File: config.mk
export PLATFORM = asap7
export DESIGN_NAME = imem_nibble_loader
export DESIGN_NICKNAME = d
export VERILOG_FILES = /design/src/rtl/loader_pkg.sv /design/src/rtl/nibble_packer.sv /design/src/rtl/imem_nibble_loader.sv
export SDC_FILE = /design/constraint.sdc
export NUM_CORES = 1
export LEC_CHECK = 0
export BUFFER_PORTS_ARGS = -buffer_cell BUFx4_ASAP7_75t_R
export CAP_MARGIN = 20
export CORE_MARGIN = 0.5
export CORE_UTILIZATION = 45
export CORNER = WC
export CTS_BUF_LIST = BUFx8_ASAP7_75t_R
export DETAILED_ROUTE_END_ITERATION = 10
export PLACE_DENSITY_LB_ADDON = 0.15
export SLEW_MARGIN = 20
export SYNTH_ARGS = -nofsm -noshare
export SYNTH_HDL_FRONTEND = slang
export SYNTH_SLANG_ARGS = --single-unit
File: constraint.sdc
# times in ps, capacitances in fF
create_clock -name clk -period 410 [get_ports clk]
set_input_delay 20.5 -clock clk [delete_from_list [all_inputs] [get_ports clk]]
set_output_delay 20.5 -clock clk [all_outputs]
set_load 0.5 [all_outputs]
File: src/rtl/loader_pkg.sv
// Shared definitions for the instruction-memory nibble loader.
// The optional checksum phase is controlled by the LOADER_CHECKSUM_EN macro.
package loader_pkg;

  // Loader phases. CHECK and FAIL are reachable only with LOADER_CHECKSUM_EN.
  typedef enum logic [1:0] {
    ST_LOAD  = 2'd0,
    ST_CHECK = 2'd1,
    ST_DONE  = 2'd2,
    ST_FAIL  = 2'd3
  } state_e;

  localparam int unsigned NIBBLE_WIDTH     = 4;
  localparam int unsigned NIBBLES_PER_WORD = 16 / NIBBLE_WIDTH;

  // Width of a counter that must count 0..n-1 (never narrower than 1 bit).
  function automatic int unsigned cnt_width(input int unsigned n);
    return (n <= 2) ? 1 : $clog2(n);
  endfunction

endpackage

File: src/rtl/nibble_packer.sv
// Shift-in packer: collects nibbles LSB-first and flags the accept that
// completes a word. The completed word is presented combinationally so the
// parent can register it together with the write strobe.
module nibble_packer
  import loader_pkg::*;
#(
  parameter int unsigned WORD_WIDTH = 16
) (
  input  logic                  clk,
  input  logic                  rst_n,
  input  logic                  clear_i,
  input  logic                  accept_i,
  input  logic [3:0]            nib_i,
  output logic                  word_valid_o,
  output logic [WORD_WIDTH-1:0] word_o
);

  localparam int unsigned NPW = WORD_WIDTH / NIBBLE_WIDTH;
  localparam int unsigned CW  = cnt_width(NPW);

  logic [CW-1:0]         cnt_q;
  logic [WORD_WIDTH-1:0] shift_q;
  logic                  last_nib;

  assign last_nib     = (cnt_q == CW'(NPW - 1));
  assign word_valid_o = accept_i & last_nib;
  // New nibbles enter at the top and drift down, so after NPW accepts the
  // first nibble sits in bits [3:0].
  assign word_o       = {nib_i, shift_q[WORD_WIDTH-1:NIBBLE_WIDTH]};

  // Nibble counter and shift register; clear discards any partial word.
  always_ff @(posedge clk or negedge rst_n) begin
    if (!rst_n) begin
      cnt_q   <= '0;
      shift_q <= '0;
    end else if (clear_i) begin
      cnt_q   <= '0;
      shift_q <= '0;
    end else if (accept_i) begin
      shift_q <= word_o;
      cnt_q   <= last_nib ? '0 : cnt_q + 1'b1;
    end
  end

endmodule

File: src/rtl/imem_nibble_loader.sv
// Boot loader: packs 4-bit nibbles into instruction words, writes them to
// imem from address 0 to DEPTH-1, then raises done to enable the CPU.
// Define LOADER_CHECKSUM_EN to require a trailing XOR-checksum nibble.
module imem_nibble_loader
  import loader_pkg::*;
#(
  parameter int unsigned ADDR_WIDTH = 3,
  parameter int unsigned WORD_WIDTH = NIBBLE_WIDTH * NIBBLES_PER_WORD
) (
  input  logic                  clk,
  input  logic                  rst_n,
  input  logic                  nib_valid,
  input  logic [3:0]            nib_data,
  output logic                  nib_ready,
  input  logic                  reload,
  output logic                  wr_en,
  output logic [ADDR_WIDTH-1:0] wr_addr,
  output logic [WORD_WIDTH-1:0] wr_data,
  output logic                  busy,
  output logic                  done,
  output logic                  err
);

  state_e                state_q;
  logic [ADDR_WIDTH-1:0] addr_q;
  logic                  wr_en_q;
  logic [ADDR_WIDTH-1:0] wr_addr_q;
  logic [WORD_WIDTH-1:0] wr_data_q;
  logic                  busy_q;
  logic                  done_q;
  logic                  ready_q;

  logic                  accept;
  logic                  data_accept;
  logic                  restart;
  logic                  word_valid;
  logic [WORD_WIDTH-1:0] word;

  assign accept      = nib_valid & ready_q;
  assign data_accept = accept & (state_q == ST_LOAD);
  assign restart     = reload & ((state_q == ST_DONE) | (state_q == ST_FAIL));

  nibble_packer #(
    .WORD_WIDTH (WORD_WIDTH)
  ) u_packer (
    .clk          (clk),
    .rst_n        (rst_n),
    .clear_i      (restart),
    .accept_i     (data_accept),
    .nib_i        (nib_data),
    .word_valid_o (word_valid),
    .word_o       (word)
  );

`ifdef LOADER_CHECKSUM_EN
  logic       err_q;
  logic [3:0] csum_q;

  // Running XOR over every data nibble; cleared on a restart.
  always_ff @(posedge clk or negedge rst_n) begin
    if (!rst_n) begin
      csum_q <= '0;
    end else if (restart) begin
      csum_q <= '0;
    end else if (data_accept) begin
      csum_q <= csum_q ^ nib_data;
    end
  end

  assign err = err_q;
`else
  assign err = 1'b0;
`endif

  // Loader FSM with address counter and registered imem/status outputs.
  always_ff @(posedge clk or negedge rst_n) begin
    if (!rst_n) begin
      state_q   <= ST_LOAD;
      addr_q    <= '0;
      wr_en_q   <= 1'b0;
      wr_addr_q <= '0;
      wr_data_q <= '0;
      busy_q    <= 1'b1;
      done_q    <= 1'b0;
      ready_q   <= 1'b1;
`ifdef LOADER_CHECKSUM_EN
      err_q     <= 1'b0;
`endif
    end else begin
      wr_en_q <= 1'b0;
      case (state_q)
        ST_LOAD: begin
          if (word_valid) begin
            wr_en_q   <= 1'b1;
            wr_addr_q <= addr_q;
            wr_data_q <= word;
            addr_q    <= addr_q + 1'b1;
            if (addr_q == '1) begin
`ifdef LOADER_CHECKSUM_EN
              state_q <= ST_CHECK;
`else
              state_q <= ST_DONE;
              done_q  <= 1'b1;
              busy_q  <= 1'b0;
              ready_q <= 1'b0;
`endif
            end
          end
        end
`ifdef LOADER_CHECKSUM_EN
        ST_CHECK: begin
          if (accept) begin
            busy_q  <= 1'b0;
            ready_q <= 1'b0;
            if (nib_data == csum_q) begin
              state_q <= ST_DONE;
              done_q  <= 1'b1;
            end else begin
              state_q <= ST_FAIL;
              err_q   <= 1'b1;
            end
          end
        end
`endif
        ST_DONE, ST_FAIL: begin
          if (reload) begin
            state_q <= ST_LOAD;
            addr_q  <= '0;
            busy_q  <= 1'b1;
            done_q  <= 1'b0;
            ready_q <= 1'b1;
`ifdef LOADER_CHECKSUM_EN
            err_q   <= 1'b0;
`endif
          end
        end
        default: state_q <= ST_LOAD;
      endcase
    end
  end

  assign nib_ready = ready_q;
  assign wr_en     = wr_en_q;
  assign wr_addr   = wr_addr_q;
  assign wr_data   = wr_data_q;
  assign busy      = busy_q;
  assign done      = done_q;

endmodule

* After elaboration in Yosys (flattened, before gate mapping)
Cells that the tools add are included.
** Operators by class
- $add $sub $neg :: 2
- Multiply operators :: 0
- Div/mod/pow operators :: 0
- Magnitude comparators :: 0
- Eq/ne operators :: 7
- Shift operators :: 0
- Mux-type cells :: 22
- Bitwise operators :: 5
- Reductions and logical operators :: 8
** Operators by type and width (count)
- two-way mux 16 bit :: 2
- two-way mux 2 bit :: 6
- two-way mux 1 bit :: 8
- == test 2 bit (second input constant) :: 3
- two-way mux 3 bit :: 2
- case mux 3 bit (2 select lines) :: 1
- AND reduction 3 bit :: 2
- AND 1 bit :: 4
- != test 2 x 1 -> 1 bit (second input constant) :: 2
- case mux 1 bit (2 select lines) :: 2
- case mux 2 bit (2 select lines) :: 1
- AND reduction 4 bit :: 1
- nonzero test 2 bit :: 2
- adder 3 x 1 -> 3 bit (second input constant) :: 1
- == test 3 bit (second input constant) :: 1
- adder 2 x 1 -> 2 bit (second input constant) :: 1
- zero test 2 bit :: 1
- != test 2 bit (second input constant) :: 1
- AND reduction 2 bit :: 1
- OR reduction 2 bit :: 1
- bitwise OR 1 bit :: 1
** Storage, ports and cells
- Register bits :: 45
- Bits in latches :: 0
- Memory bits (writable) :: 0
- ROM bits :: 0
- Memories :: 0

* Depth between registers and ports, before layout
Gate-level depths: netlist of the first run.
- Depth in word-level cells :: 5
- Mapped depth :: 6

* Modules after synthesis
Synthesis of the first run repeated with hierarchy kept, for this count alone.
** Second synthesis, totals
- Cell total of the unflattened synthesis :: 189
- Area, all modules :: 27.585 sq um
** By module, submodules not included
- imem_nibble_loader :: times used 1, cells each 112, area an instance 16.315 sq um, sequential area each 9.477 sq um
- nibble_packer :: times used 1, cells each 77, area an instance 11.270 sq um, sequential area each 5.307 sq um

* Worst setup path before layout of the first run
Ideal clock, no wire load.
- Path type :: register to register
- Start :: register u_packer.cnt_q[0]
- End :: register wr_addr_q[0] (netlist: wr_addr[0])
- Arrival :: 320.1 ps
- Required time :: 372.9 ps
- Slack :: 52.7 ps
- Cell stages (with the launch flop) :: 6
- Path buffers :: 2
- Period minus slack after synthesis :: 357.3 ps
- Cell sequence :: DFFASRHQNx1 -> OR2x4 -> OR3x1 -> BUFx6f -> BUFx4f -> AOI21x1
** Between the ends
- Longest elaborated chain between the ends :: 3
** RTL lines
- from (decl) :: line nibble_packer.sv:21 : logic [CW-1:0] cnt_q;
- from (signal assigned) :: line nibble_packer.sv:41 : cnt_q <= last_nib ? '0 : cnt_q + 1'b1;
- == test 2 bit :: line nibble_packer.sv:25 : assign last_nib = (cnt_q == CW'(NPW - 1));
- AND 1 bit :: line nibble_packer.sv:26 : assign word_valid_o = accept_i & last_nib;
- AND reduction 2 bit (no source line)
- to (signal assigned) :: line imem_nibble_loader.sv:95 : wr_addr_q <= addr_q;
- to (decl) :: line imem_nibble_loader.sv:27 : logic [ADDR_WIDTH-1:0] wr_addr_q;
No other way between the ends.
A chain may end at the register's enable or synchronous reset.

* Worst setup path in the final report of the first run
- Start :: register done_q (netlist: done)
- End :: output port done
** RTL lines
- from (decl) :: line imem_nibble_loader.sv:30 : logic done_q;
- from (signal assigned) :: line imem_nibble_loader.sv:84 : done_q <= 1'b0;
- from (signal assigned) :: line imem_nibble_loader.sv:103 : done_q <= 1'b1;
- from (signal assigned) :: line imem_nibble_loader.sv:130 : done_q <= 1'b0;
- to (decl) :: line imem_nibble_loader.sv:20 : output logic done,
No word-level cell between the ends.

==> results of run 1 <==
through the flow:
| stage | area [um^2] | util | total power [mW] | worst slack, ps |
|---|---|---|---|---|
| 2_1_floorplan | 29.92 | - | 0.3170 | 52.72 |
| 3_3_place_gp | 33.59 | 0.5442 | 0.3687 | 56.29 |
| 3_5_place_dp | 33.59 | 0.5442 | 0.3709 | 51.02 |
| 4_1_cts | 35.14 | 0.5692 | 0.4411 | 43.65 |
| 5_1_grt | 35.14 | 0.5692 | 0.4551 | 37.12 |
| 6_report | 35.14 | 0.5692 | 0.4389 | 43.67 |
worst max path at each step:
stage             endpoint  cells past startpoint
2_1_floorplan   wr_addr[0]                      5
3_3_place_gp   wr_data[10]                      4
3_5_place_dp    wr_data[3]                      4
4_1_cts               done                      3
5_1_grt               done                      3
6_report              done                      3
power groups by stage:
stage / Combinational [mW] / Clock (mW) / Sequential, mW
2_1_floorplan: 0.137 / 0 / 0.180
3_3_place_gp: 0.183 / 0 / 0.186
3_5_place_dp: 0.185 / 0 / 0.186
4_1_cts: 0.186 / 0.0711 / 0.184
5_1_grt: 0.195 / 0.0734 / 0.187
6_report: 0.185 / 0.0697 / 0.184
state kept, by name (all words and copies together) (netlist names):
signal            count
wr_data              16
u_packer.cnt_q        2
u_packer.shift_q     12
done                  1
wr_addr               3
addr_q                3
busy                  1
wr_en                 1
cells by family after synthesis:
logic type | share of synthesized area
simple gates | 0.1455
buf+inv | 0.1115
other cells | 0.003096
compound gates | 0.2167
flops | 0.5232
cells in the final DEF (no fill, tap or decap), drive strengths merged:
master     instances
AO21              17
OR3               11
BUF               51
AND3               2
AO22               1
AND2               1
TIEHI             39
AND4              17
DFFASRHQN         39
AO32               2
OA211              2
TIELO              1
NOR2               1
INV               31
OR5                1
OR2                1
OA21               3
AOI22              1
OAI21              7
NAND2              3
AOI21             15
OR4                4
AOI221             5
NOR3               1
routing by layer:
metal | GRT usage | part of all wire | vias up
M5 | 0.02907 | 0.039 | 0
M1 | - | - | 733
M6 | 0 | 0 | 0
M2 | 0.1984 | 0.39 | 1086
M3 | 0.1621 | 0.49 | 102
M7 | 0 | 0 | -
M4 | 0.02000 | 0.075 | 23
cell type report:
| cell class | instances | area share |
|---|---|---|
| inverters | 29 | 0.03776 |
| tie cells | 40 | 0.04979 |
| flip-flops and latches | 39 | 0.4207 |
| clock buffers | 6 | 0.02988 |
| multi-input cells | 95 | 0.2913 |
| well taps | 58 | 0.04813 |
| repair buffers | 45 | 0.1187 |
| clock inverters | 2 | 0.003734 |
repair_timing:
| action | in CTS | in global routing |
|---|---|---|
| hold endpoints to repair | 42 | 0 |
| setup endpoints to repair | 0 | 0 |
| setup buffers | 0 | 0 |
| hold buffers | 5 | 0 |
worst reg2reg max path, stage delays in order (launching register included):
cell                     delay [ps]
DFFASRHQNx1_ASAP7_75t_R         113
OR2x4_ASAP7_75t_R                64
OR3x1_ASAP7_75t_R                58
BUFx3_ASAP7_75t_R                63
AOI21x1_ASAP7_75t_R              31
==> results, run 1 <==
- The critical path starts at done.
- The placement row count is 29.
- Once placement completed, the tool counted placed cells totaling 301.
- The number of clock buffers added by TritonCTS is 5.
- The floorplan die width is 8.924 um.
- The cell count after synthesis is 185.
- The floorplan step defined a die boundary enclosing 79.64 um^2.
- The power per standard cell area is 12490 nW/um^2.
- STA puts the critical path data required time at 390 ps.
- The post-route antenna net violation count is 0.
- After detailed routing, the number of vias per cell comes to 6.191.
- The fmax is 2730 MHz.
- For this run, the post-layout net count is 263.
- The congestion estimate from routability-driven global placement came to 0.4992.
- Counting along the longest clock path gives a buffer depth of 2.
- The cell sitting at the root of the clock tree is a BUFx8_ASAP7_75t_R.
- The post-route clock skew is 3.509 ps.
- The amount of wire on M3 after detailed routing is 247 um.
- The distinct cell type count after synthesis is 30.
- The slowest stage of the critical path belongs to the cell DFFASRHQNx1_ASAP7_75t_R.
- The primary flip-flop cell chosen by synthesis mapping is DFFASRHQNx1_ASAP7_75t_R.
- The largest single stage delay on the critical path is 102 ps.
- The leakage power summed over all cells is 305.8 nW.
- The clock network power share is 0.159.
- The worst setup path is launched from a flip-flop.
- The slew at the pin with the worst max-slew slack is 141.4 ps.
- The worst setup path is captured at an output port.
- In the synthesized netlist, the cells that appear most often are DFFASRHQNx1_ASAP7_75t_R (39), INVx1_ASAP7_75t_R (26), AND4x1_ASAP7_75t_R (17), AO21x1_ASAP7_75t_R (17), AOI21x1_ASAP7_75t_R (15).
- The setup-violating endpoint count in the final report is 0.
- In the detailed route, the total length drawn on M4 is 38 um.
- The area of the multi-input gates is 10.24 um^2.
- For flop-to-flop paths, the worst setup slack is 50 ps.
- Across every metal layer, demand over resource in global routing totals 0.08329.
- The buffers plus inverters on the worst setup path is 3.
- The total grt overflow is 0.
- Detailed placement finished with a half-perimeter wire length of 344.4 um.
- The number of cell instances on the worst register-to-register path is 4.
- The number of vias after detailed routing is 1944.
- By area the synthesized netlist is led by DFFASRHQNx1_ASAP7_75t_R (52%), AOI21x1_ASAP7_75t_R (6.2%), AND4x1_ASAP7_75t_R (6.1%), AO21x1_ASAP7_75t_R (5.3%), INVx1_ASAP7_75t_R (4.0%).
- The first global-routing pass estimated 822 um of wire.
- The clock net in this run drives a total of 39 sinks.
- The share of total power dissipated in sequential elements is 0.419.
- The net switching component of the power is 146.8 uW.
- The area share of the largest cell type after synthesis is 0.5232.
- Broken down by cell family, the worst path's largest delay share belongs to buffers and inverters.
- The count of pins over their slew limit came to 0.
- Summing all flip-flop and latch instances after layout gives 14.78 um^2.
- The first-iteration detailed-routing DRC count is 35.
- The net switching fraction of the power is 0.3344.
- The post-synthesis sequential element count is 39.
- Clock-pin slew was measured on the worst setup and hold paths at 24 ps.
- The height of the die is 8.924 um.
- After the flow finishes, the layout carries non-filler instances totaling 314.
- The final routed DRC violation total is 0.
- For this block, wires on M2 add up to 199 um.
- A synthesized cell averages 0.1527 um^2.
- Of the available clock period, the critical path in the final layout requires 0.8935.
- The combinational fraction of design power is 0.422.
- The number of global-route vias before repair is 1788.
- The area inside the core boundary is 61.73 um^2.
- Cell internal power was estimated by the tool at 291.8 uW.
- The min-delay analysis places its worst path in the category in -> async.
- The total of buffers placed on input and output ports is 30.
- The share of synthesized flip-flops with an asynchronous set or reset is 1.000.
- The area growth from synthesis to layout is 24.36%.
- Hold timing on the final database bottoms out at a slack of 1.451 ps.
- The count of yosys warnings during synthesis is 1.
- After detailed routing, the average wire length per cell comes to 1.615 um.
- After clock tree synthesis, the repair step resized 0 gates.
- The share of the Yosys chip area taken by registers is 0.5232.
- The max capacitance violation total is 0.
- The reg-to-reg critical path startpoint is u_packer.cnt_q[1].
- The critical path in this run is classified as reg -> out.
- After routing, the total negative slack on setup checks comes to 0 ps.
- The clock tree synthesis step divided the H-tree into 2 levels.
- Pin placement for this block handled 32 I/O pins.
- The pin count of the biggest net entering global routing is 40.
- The library cell with the highest instance count after synthesis is DFFASRHQNx1_ASAP7_75t_R.
- The number of antenna cells inserted is 0.
- The smallest clock period supported by the final layout is computed as 366.3 ps.
- Of the cells placed in the final design, the portion with a size suffix greater than 1 is 0.2461.
- The worst slew margin relative to its limit is 0.5580.
- Along the worst path, the maximum fanout reaches 18.
- The clock reaches the later pin of the worst-skew pair after 67 ps.
- The final layout contains routed wiring with a total length of 507 um.
- The mapped cell area is 28.26 um^2.
- Setup repair after global routing left no endpoint under its margin.
- The detailed-router iteration count before antenna repair is 4.
- The flow ran to the end, and the final reports show no timing, DRC or antenna violations.
- Data on the critical path arrives at its endpoint at 346 ps.
- The critical path goes through BUFx2, INVx2, BUFx4.
- The clock tree from TritonCTS is done.
- The worst register-to-register path ends at wr_data[10].
- The final number of hold-violating endpoints came to 0.
- After filler insertion, the fill cell instance count of the layout stands at 356.
- The maximum ir drop on the vdd rail is 2.642 mV.
- DFFASRHQNx1_ASAP7_75t_R takes more of the synthesized area than any other cell.
- The initial cell density of the core is 0.4577.
Note: power is estimated with default switching activity, not from simulation.
==> run 2, diff against run 1 <==
--- a/config.mk
+++ b/config.mk
@@ -7,8 +7,9 @@
 export LEC_CHECK = 0
 export BUFFER_PORTS_ARGS = -buffer_cell BUFx4_ASAP7_75t_R
 export CAP_MARGIN = 20
+export CORE_ASPECT_RATIO = 1.25
 export CORE_MARGIN = 0.5
-export CORE_UTILIZATION = 45
+export CORE_UTILIZATION = 40
 export CORNER = WC
 export CTS_BUF_LIST = BUFx8_ASAP7_75t_R
 export DETAILED_ROUTE_END_ITERATION = 10
==> results, run 2 (synthesized netlist as in run 1, its figures left out) <==
- The share of total power dissipated in combinational logic is 0.423.
- Data on the critical path arrives at its endpoint at 394 ps.
- In this run the critical register-to-register path is captured at wr_data[4].
- The clock net in this run drives a total of 39 sinks.
- The per-cell via count in the routed design is 5.873.
- In this run the vertical extent of the chip is 10.40 um.
- Setup repair after global routing left no endpoint under its margin.
- TritonCTS built the clock tree.
- Once detail routing completed, the nets flagged for antenna violations numbered 0.
- The tree is rooted in a BUFx8_ASAP7_75t_R.
- In the final layout, the share of cells above drive strength 1 is 0.2431.
- For this design the total switching power over the nets is 146.7 uW.
- The clock transition at the register clock pins on the worst setup and hold paths after CTS is 24 ps.
- After the last flow step, the layout net total stands at 262.
- Across every metal layer, demand over resource in global routing totals 0.08029.
- The flow ran to the end, and the final reports show no timing, DRC or antenna violations.
- The maximum ir drop on the vdd rail is 2.670 mV.
- The clock latency of the later-clocked register in the worst-skew pair is 67 ps.
- Once placement finished, the instance area stood at 33.83 um^2.
- The amount of wire on M4 after detailed routing is 32 um.
- The maximum number of buffers from clock root to sink is 2.
- In this run the core area contains 34 standard-cell rows.
- The count of pins over their slew limit is 0.
- The floorplan die area is 88.54 um^2.
- The H-tree was split into 2 levels.
- During placement, the flow inserted port buffers numbering 30.
- The reg-to-reg critical path startpoint is u_packer.cnt_q[1].
- The TritonCTS buffer count is 5.
- The buffer count from post-CTS setup fixing is 0.
- Wire segments on M3 add up to 274 um in the final route.
- The slew at the pin with the worst max-slew slack is 138.1 ps.
- The flip-flop count of the largest register after layout is 16.
- In the routed design, unresolved DRC markers number 0.
- The largest single stage delay on the critical path is 114 ps.
- The final-layout setup total negative slack is 0 ps.
- The max capacitance violation total is 0.
- In this run the worst path has a maximum fanout of 18.
- On the final layout, the worst hold slack is 1.261 ps.
- The leakage power summed over all cells is 304.9 nW.
- The first detailed-routing pass took 3 iterations.
- The fmax is 2793 MHz.
- The share of total power dissipated in sequential elements is 0.417.
- The number of vias after detailed routing is 1897.
- The aggregate routed wire length is 514 um.
- The number of global-route vias before repair is 1845.
- The detailed router finished its first iteration with 45 violations.
- The final critical-path setup slack is 51.96 ps.
- For this design the ratio of total power to cell area is 12390 nW/um^2.
- The global placement routability congestion is 0.5148.
- For this configuration, the core starts out at a cell density of 0.4130.
- The setup-violating endpoint count in the final report is 0.
- The worst setup path is captured at a flip-flop.
- The cell with the largest stage delay on the worst path is DFFASRHQNx1_ASAP7_75t_R.
- The total grt overflow is 0.
- The post-route minimum period is 358.0 ps.
- The area growth from synthesis to layout is 25.18%.
- The boundary pin count is 32.
- The top cell types in the final layout, fill and taps aside, are DFFASRHQNx1_ASAP7_75t_R (39), TIEHIx1_ASAP7_75t_R (39), BUFx4_ASAP7_75t_R (30).
- In this run the horizontal extent of the chip is 8.517 um.
- The post-route clock period utilization is 0.8733.
- The required time of the critical path is 446 ps.
- The area inside the core boundary is 68.41 um^2.
- In this run the register-to-register setup slack is 52 ps.
- The final number of hold-violating endpoints came to 0.
- The final routed wire length divided by cell count is 1.591 um.
- The clock arrives with 3.190 ps of skew.
- The M2 routed wirelength after detailed routing is 190 um.
- Of the total power, the share spent switching nets is 0.3348.
- The number of antenna diodes in the final layout is 0.
- Summed over all nets, the half-perimeter wirelength after detailed placement is 352.7 um.
- The fill cell instance count of the final layout is 390.
- The path type of the worst min-delay path is in -> async.
- Measured in cells, the most critical reg-to-reg path has a length of 4.
- Traced cell by cell, the critical path runs through OR2x4, OR3x1, BUFx3, AOI21x1.
- Summing all non-filler instances in the final layout gives an area of 35.37 um^2.
- The cell-internal power is 291.3 uW.
- The critical path class is reg -> reg.
- The clock network power share is 0.160.
- Measured against its own limit, the worst slew margin works out to 0.5684.
- The worst slack at placement is 53.12 ps.
- The wire length of the first global-routing pass is 880 um.
- The pin count of the biggest net entering global routing is 40.
- The critical path launch point type is a flip-flop.
-- run 2: power groups by stage --
stage / logic, mW / clock network [mW] / registers (mW)
floorplan: 0.137 / 0 / 0.180
detailed placement: 0.185 / 0 / 0.185
global route: 0.197 / 0.0740 / 0.186
finish: 0.186 / 0.0701 / 0.183
global placement: 0.185 / 0 / 0.185
CTS: 0.186 / 0.0712 / 0.183
-- run 2: worst max path at each step --
stage / start / end / slack [ps] / cells after the start
2_1_floorplan: u_packer.cnt_q[0] / wr_addr[0] / 53 / 5
3_3_place_gp: u_packer.cnt_q[1] / wr_data[8] / 56 / 4
3_5_place_dp: u_packer.cnt_q[1] / wr_data[4] / 53 / 4
4_1_cts: u_packer.cnt_q[1] / wr_data[4] / 53 / 4
5_1_grt: u_packer.cnt_q[1] / wr_data[5] / 43 / 4
6_report: u_packer.cnt_q[1] / wr_data[4] / 52 / 4
-- run 2: area by class of cell --
type	instances	area [um^2]	share of cell area
clock buffer	6	1.050	0.02968
timing repair buffer	44	4.112	0.1162
sequential	39	14.78	0.4180
clock inverter	2	0.1312	0.003710
inverter	29	1.327	0.03751
multi-input combinational	95	10.24	0.2894
tap	68	1.983	0.05606
tie	40	1.750	0.04946
-- run 2: worst max-delay path, delay by kind of cell, from the launching register on --
| family | cells | cell delay, ps |
|---|---|---|
| AO/OA/AOI/OAI | 1 | 26 |
| buffers and inverters | 1 | 61 |
| flip-flops | 1 | 114 |
| AND/OR/NAND/NOR | 2 | 122 |
-- run 2: metal layers --
metal,up-vias,part of all wire,track usage
M2,1051,0.37,0.1805
M3,92,0.53,0.1647
M5,0,0.031,0.02579
M4,23,0.062,0.02144
M7,-,0,0
M1,731,-,-
M6,0,0,0
-- run 2: metrics by stage --
step / total power [mW] / cells / utilization
2_1_floorplan: 0.3170 / 223 / -
3_3_place_gp: 0.3695 / 310 / 0.4945
3_5_place_dp: 0.3707 / 310 / 0.4945
4_1_cts: 0.4408 / 323 / 0.5171
5_1_grt: 0.4574 / 323 / 0.5171
6_report: 0.4384 / 323 / 0.5171
-- run 2: what timing repair did --
| action | CTS | global route |
|---|---|---|
| hold buffers | 5 | 0 |
| endpoints found under the hold margin | 42 | 0 |
| gates resized for setup | 0 | 0 |
==> run 3, diff against run 2 <==
--- a/config.mk
+++ b/config.mk
@@ -5,6 +5,7 @@
 export SDC_FILE = /design/constraint.sdc
 export NUM_CORES = 1
 export LEC_CHECK = 0
+export ABC_CLOCK_PERIOD_IN_PS = 410
 export BUFFER_PORTS_ARGS = -buffer_cell BUFx4_ASAP7_75t_R
 export CAP_MARGIN = 20
 export CORE_ASPECT_RATIO = 1.25
@@ -13,7 +14,7 @@
 export CORNER = WC
 export CTS_BUF_LIST = BUFx8_ASAP7_75t_R
 export DETAILED_ROUTE_END_ITERATION = 10
-export PLACE_DENSITY_LB_ADDON = 0.15
+export PLACE_DENSITY_LB_ADDON = 0.3
 export SLEW_MARGIN = 20
 export SYNTH_ARGS = -nofsm -noshare
 export SYNTH_HDL_FRONTEND = slang
==> results, run 3 (synthesized netlist as in run 1, its figures left out) <==
- The source of the critical timing path is done.
- The final net count is 261.
- The total grt overflow is 0.
- In the routed layout, each cell is associated on average with a via count of 5.925.
- The number of antenna diodes in the final layout is 0.
- The pin count of the biggest net entering global routing is 40.
- In this run the remaining antenna-violating nets after routing total 0.
- The area growth from synthesis to layout is 24.92%.
- The fmax is 2734 MHz.
- Setup violations remaining at the end of the flow were counted as 0.
- The tool flagged a number of max-cap violations equal to 0.
- In the global route stage, M3 resource usage came out at 0.1553.
- The maximum number of buffers from clock root to sink is 2.
- The path type of the worst min-delay path is in -> async.
- The floorplan die width is 8.517 um.
- The placement row count is 34.
- The highest-utilization routing layer at the global route stage is M2.
- In this run the worst setup path terminates at done.
- The post-CTS resize count is 0.
- After detailed routing, the average wire length per cell comes to 1.522 um.
- The number of global-route vias before repair is 1847.
- The later pin in the worst-skew pair is clocked with a latency of 67 ps.
- TritonCTS built the clock tree.
- The count of pins over their slew limit came to 0.
- For this run, the share of the core covered by cells in the final layout is 0.5160.
- The M2 routed wirelength after detailed routing is 178 um.
- In this run the static leakage power is 303.9 nW.
- The M4 track demand over resource is 0.02290.
- The clock transition at the register clock pins on the worst setup and hold paths after CTS is 23 ps.
- The register with the most flip-flops in the layout has 16 of them.
- The detailed router placed 1908 vias in this run.
- The top cell types in the final layout, fill and taps aside, are DFFASRHQNx1_ASAP7_75t_R (39), TIEHIx1_ASAP7_75t_R (39), BUFx4_ASAP7_75t_R (30).
- STA classifies the critical path startpoint as a flip-flop.
- Counting cells, the worst reg-to-reg path comes to 4.
- The endpoint identified for the worst register-to-register timing path is wr_data[1].
- Pin placement for this block handled 32 I/O pins.
- The final number of hold-violating endpoints came to 1.
- For the final database, setup skew stands at 2.686 ps.
- After detailed routing, the M4 layer carries 35 um of wire.
- Across all hold checks on the routed design, the worst slack comes to -0.2432 ps.
- The critical path class is reg -> out.
- Setup repair after global routing left no endpoint under its margin.
- The area inside the core boundary is 68.41 um^2.
- The total of buffers placed on input and output ports is 30.
- Routability-driven placement finished with a final weighted congestion of 0.5001.
- The final reports fail on hold timing.
- The amount of wire on M3 after detailed routing is 259 um.
- The aggregate routed wire length is 490 um.
- The root buffer cell is BUFx8_ASAP7_75t_R.
- The number of clock sinks seen by CTS is 39.
- The reg-to-reg critical path startpoint is u_packer.cnt_q[1].
- The TritonCTS buffer count is 5.
- Dividing total power by cell area gives a power density of 12360 nW/um^2.
- The floorplan die area is 88.54 um^2.
- The initial cell density of the core is 0.4130.
- Setup slack on the worst reg-to-reg path comes out at 48 ps.
- The final routed DRC violation total is 0.
- The overall track demand over capacity in global routing is 0.07479.
- The detailed-router iteration count before antenna repair is 4.
- The post-route minimum period is 365.8 ps.
- The required time of the critical path is 390 ps.
- The worst slew margin relative to its limit is 0.5628.
- The number of H-tree levels is 2.
- The height of the die is 10.40 um.
- The biggest fanout along the worst timing path is 18.
- In the final layout, the share of cells above drive strength 1 is 0.2402.
- Once layout is complete, the cells apart from fillers number 322.
- The final-layout setup total negative slack is 0 ps.
- The wire length of the first global-routing pass is 830 um.
- The post-route clock period utilization is 0.8921.
- For the pin with the worst max-slew slack, the measured transition is 139.9 ps.
- The run finished, with violations left.
- Counting tap cells, the placed design contains a total of 309 instances.
- The M2 demand-to-capacity share in global routing is 0.1638.
- The sort of element at the end of the critical path is an output port.
- In this run, the number of DRC markers left after iteration 0 of detailed routing was 30.
- The arrival time at the worst endpoint is 345 ps.
- The HPWL after detailed placement is 347 um.
- The maximum ir drop on the vdd rail is 2.784 mV.
-- run 3: cell types whose count changed in the layout (fill, tap and decap cells not counted) --
cell	previous run	this run
BUFx2_ASAP7_75t_R	12	11
-- run 3: area by class of cell --
| type | instances | area (um^2) |
|---|---|---|
| clock buffer | 6 | 1.050 |
| clock inverter | 2 | 0.1312 |
| fill | 388 | 33.11 |
| inverter | 29 | 1.327 |
| multi-input combinational | 95 | 10.24 |
| sequential | 39 | 14.78 |
| tap | 68 | 1.983 |
| tie | 40 | 1.750 |
| timing repair buffer | 43 | 4.039 |
-- run 3: how the worst min path moves through the flow --
stage / to / slack (ps) / depth (start not counted)
6_report: wr_data[1] / -0.2 / 2
5_1_grt: wr_data[1] / 4 / 2
4_1_cts: wr_data[1] / 4 / 2
3_5_place_dp: wr_data[1] / 58 / 1
3_3_place_gp: wr_data[1] / 58 / 1
2_1_floorplan: busy / -22 / 0
-- run 3: critical path, cell delays in order, from the launching register on --
cell                     delay (ps)
DFFASRHQNx1_ASAP7_75t_R         102
BUFx2_ASAP7_75t_R                51
INVx2_ASAP7_75t_R                58
BUFx4_ASAP7_75t_R                63
-- run 3: metrics by stage --
| step | total power [mW] | worst slack, ps | cell area (um^2) | hold WS, ps |
|---|---|---|---|---|
| floorplan | 0.3170 | 52.72 | 29.92 | -22.34 |
| global placement | 0.3670 | 57.19 | 33.75 | 58.22 |
| finish | 0.4362 | 44.23 | 35.30 | -0.2432 |
| CTS | 0.4393 | 45.99 | 35.30 | 3.788 |
| detailed placement | 0.3692 | 52.54 | 33.75 | 57.86 |
| global route | 0.4549 | 33.60 | 35.30 | 3.665 |
-- run 3: timing repair --
item                                   CTS  global route
setup buffers                            0             0
setup endpoints to repair                0             0
endpoints found under the hold margin   42             0
hold buffers                             5             0
-- run 3: metal layers --
| layer | part of all wire | up-vias |
|---|---|---|
| M1 | - | 729 |
| M2 | 0.36 | 1051 |
| M3 | 0.53 | 105 |
| M4 | 0.071 | 23 |
| M5 | 0.033 | 0 |
| M6 | 0 | 0 |
| M7 | 0 | - |
-- run 3: power by group --
part	switching, mW	internal, mW	total, mW	leakage, nW
Combinational	0.0837	0.0990	0.183	188
Sequential	0.0324	0.151	0.184	94.5
Clock	0.0295	0.0401	0.0696	21.6
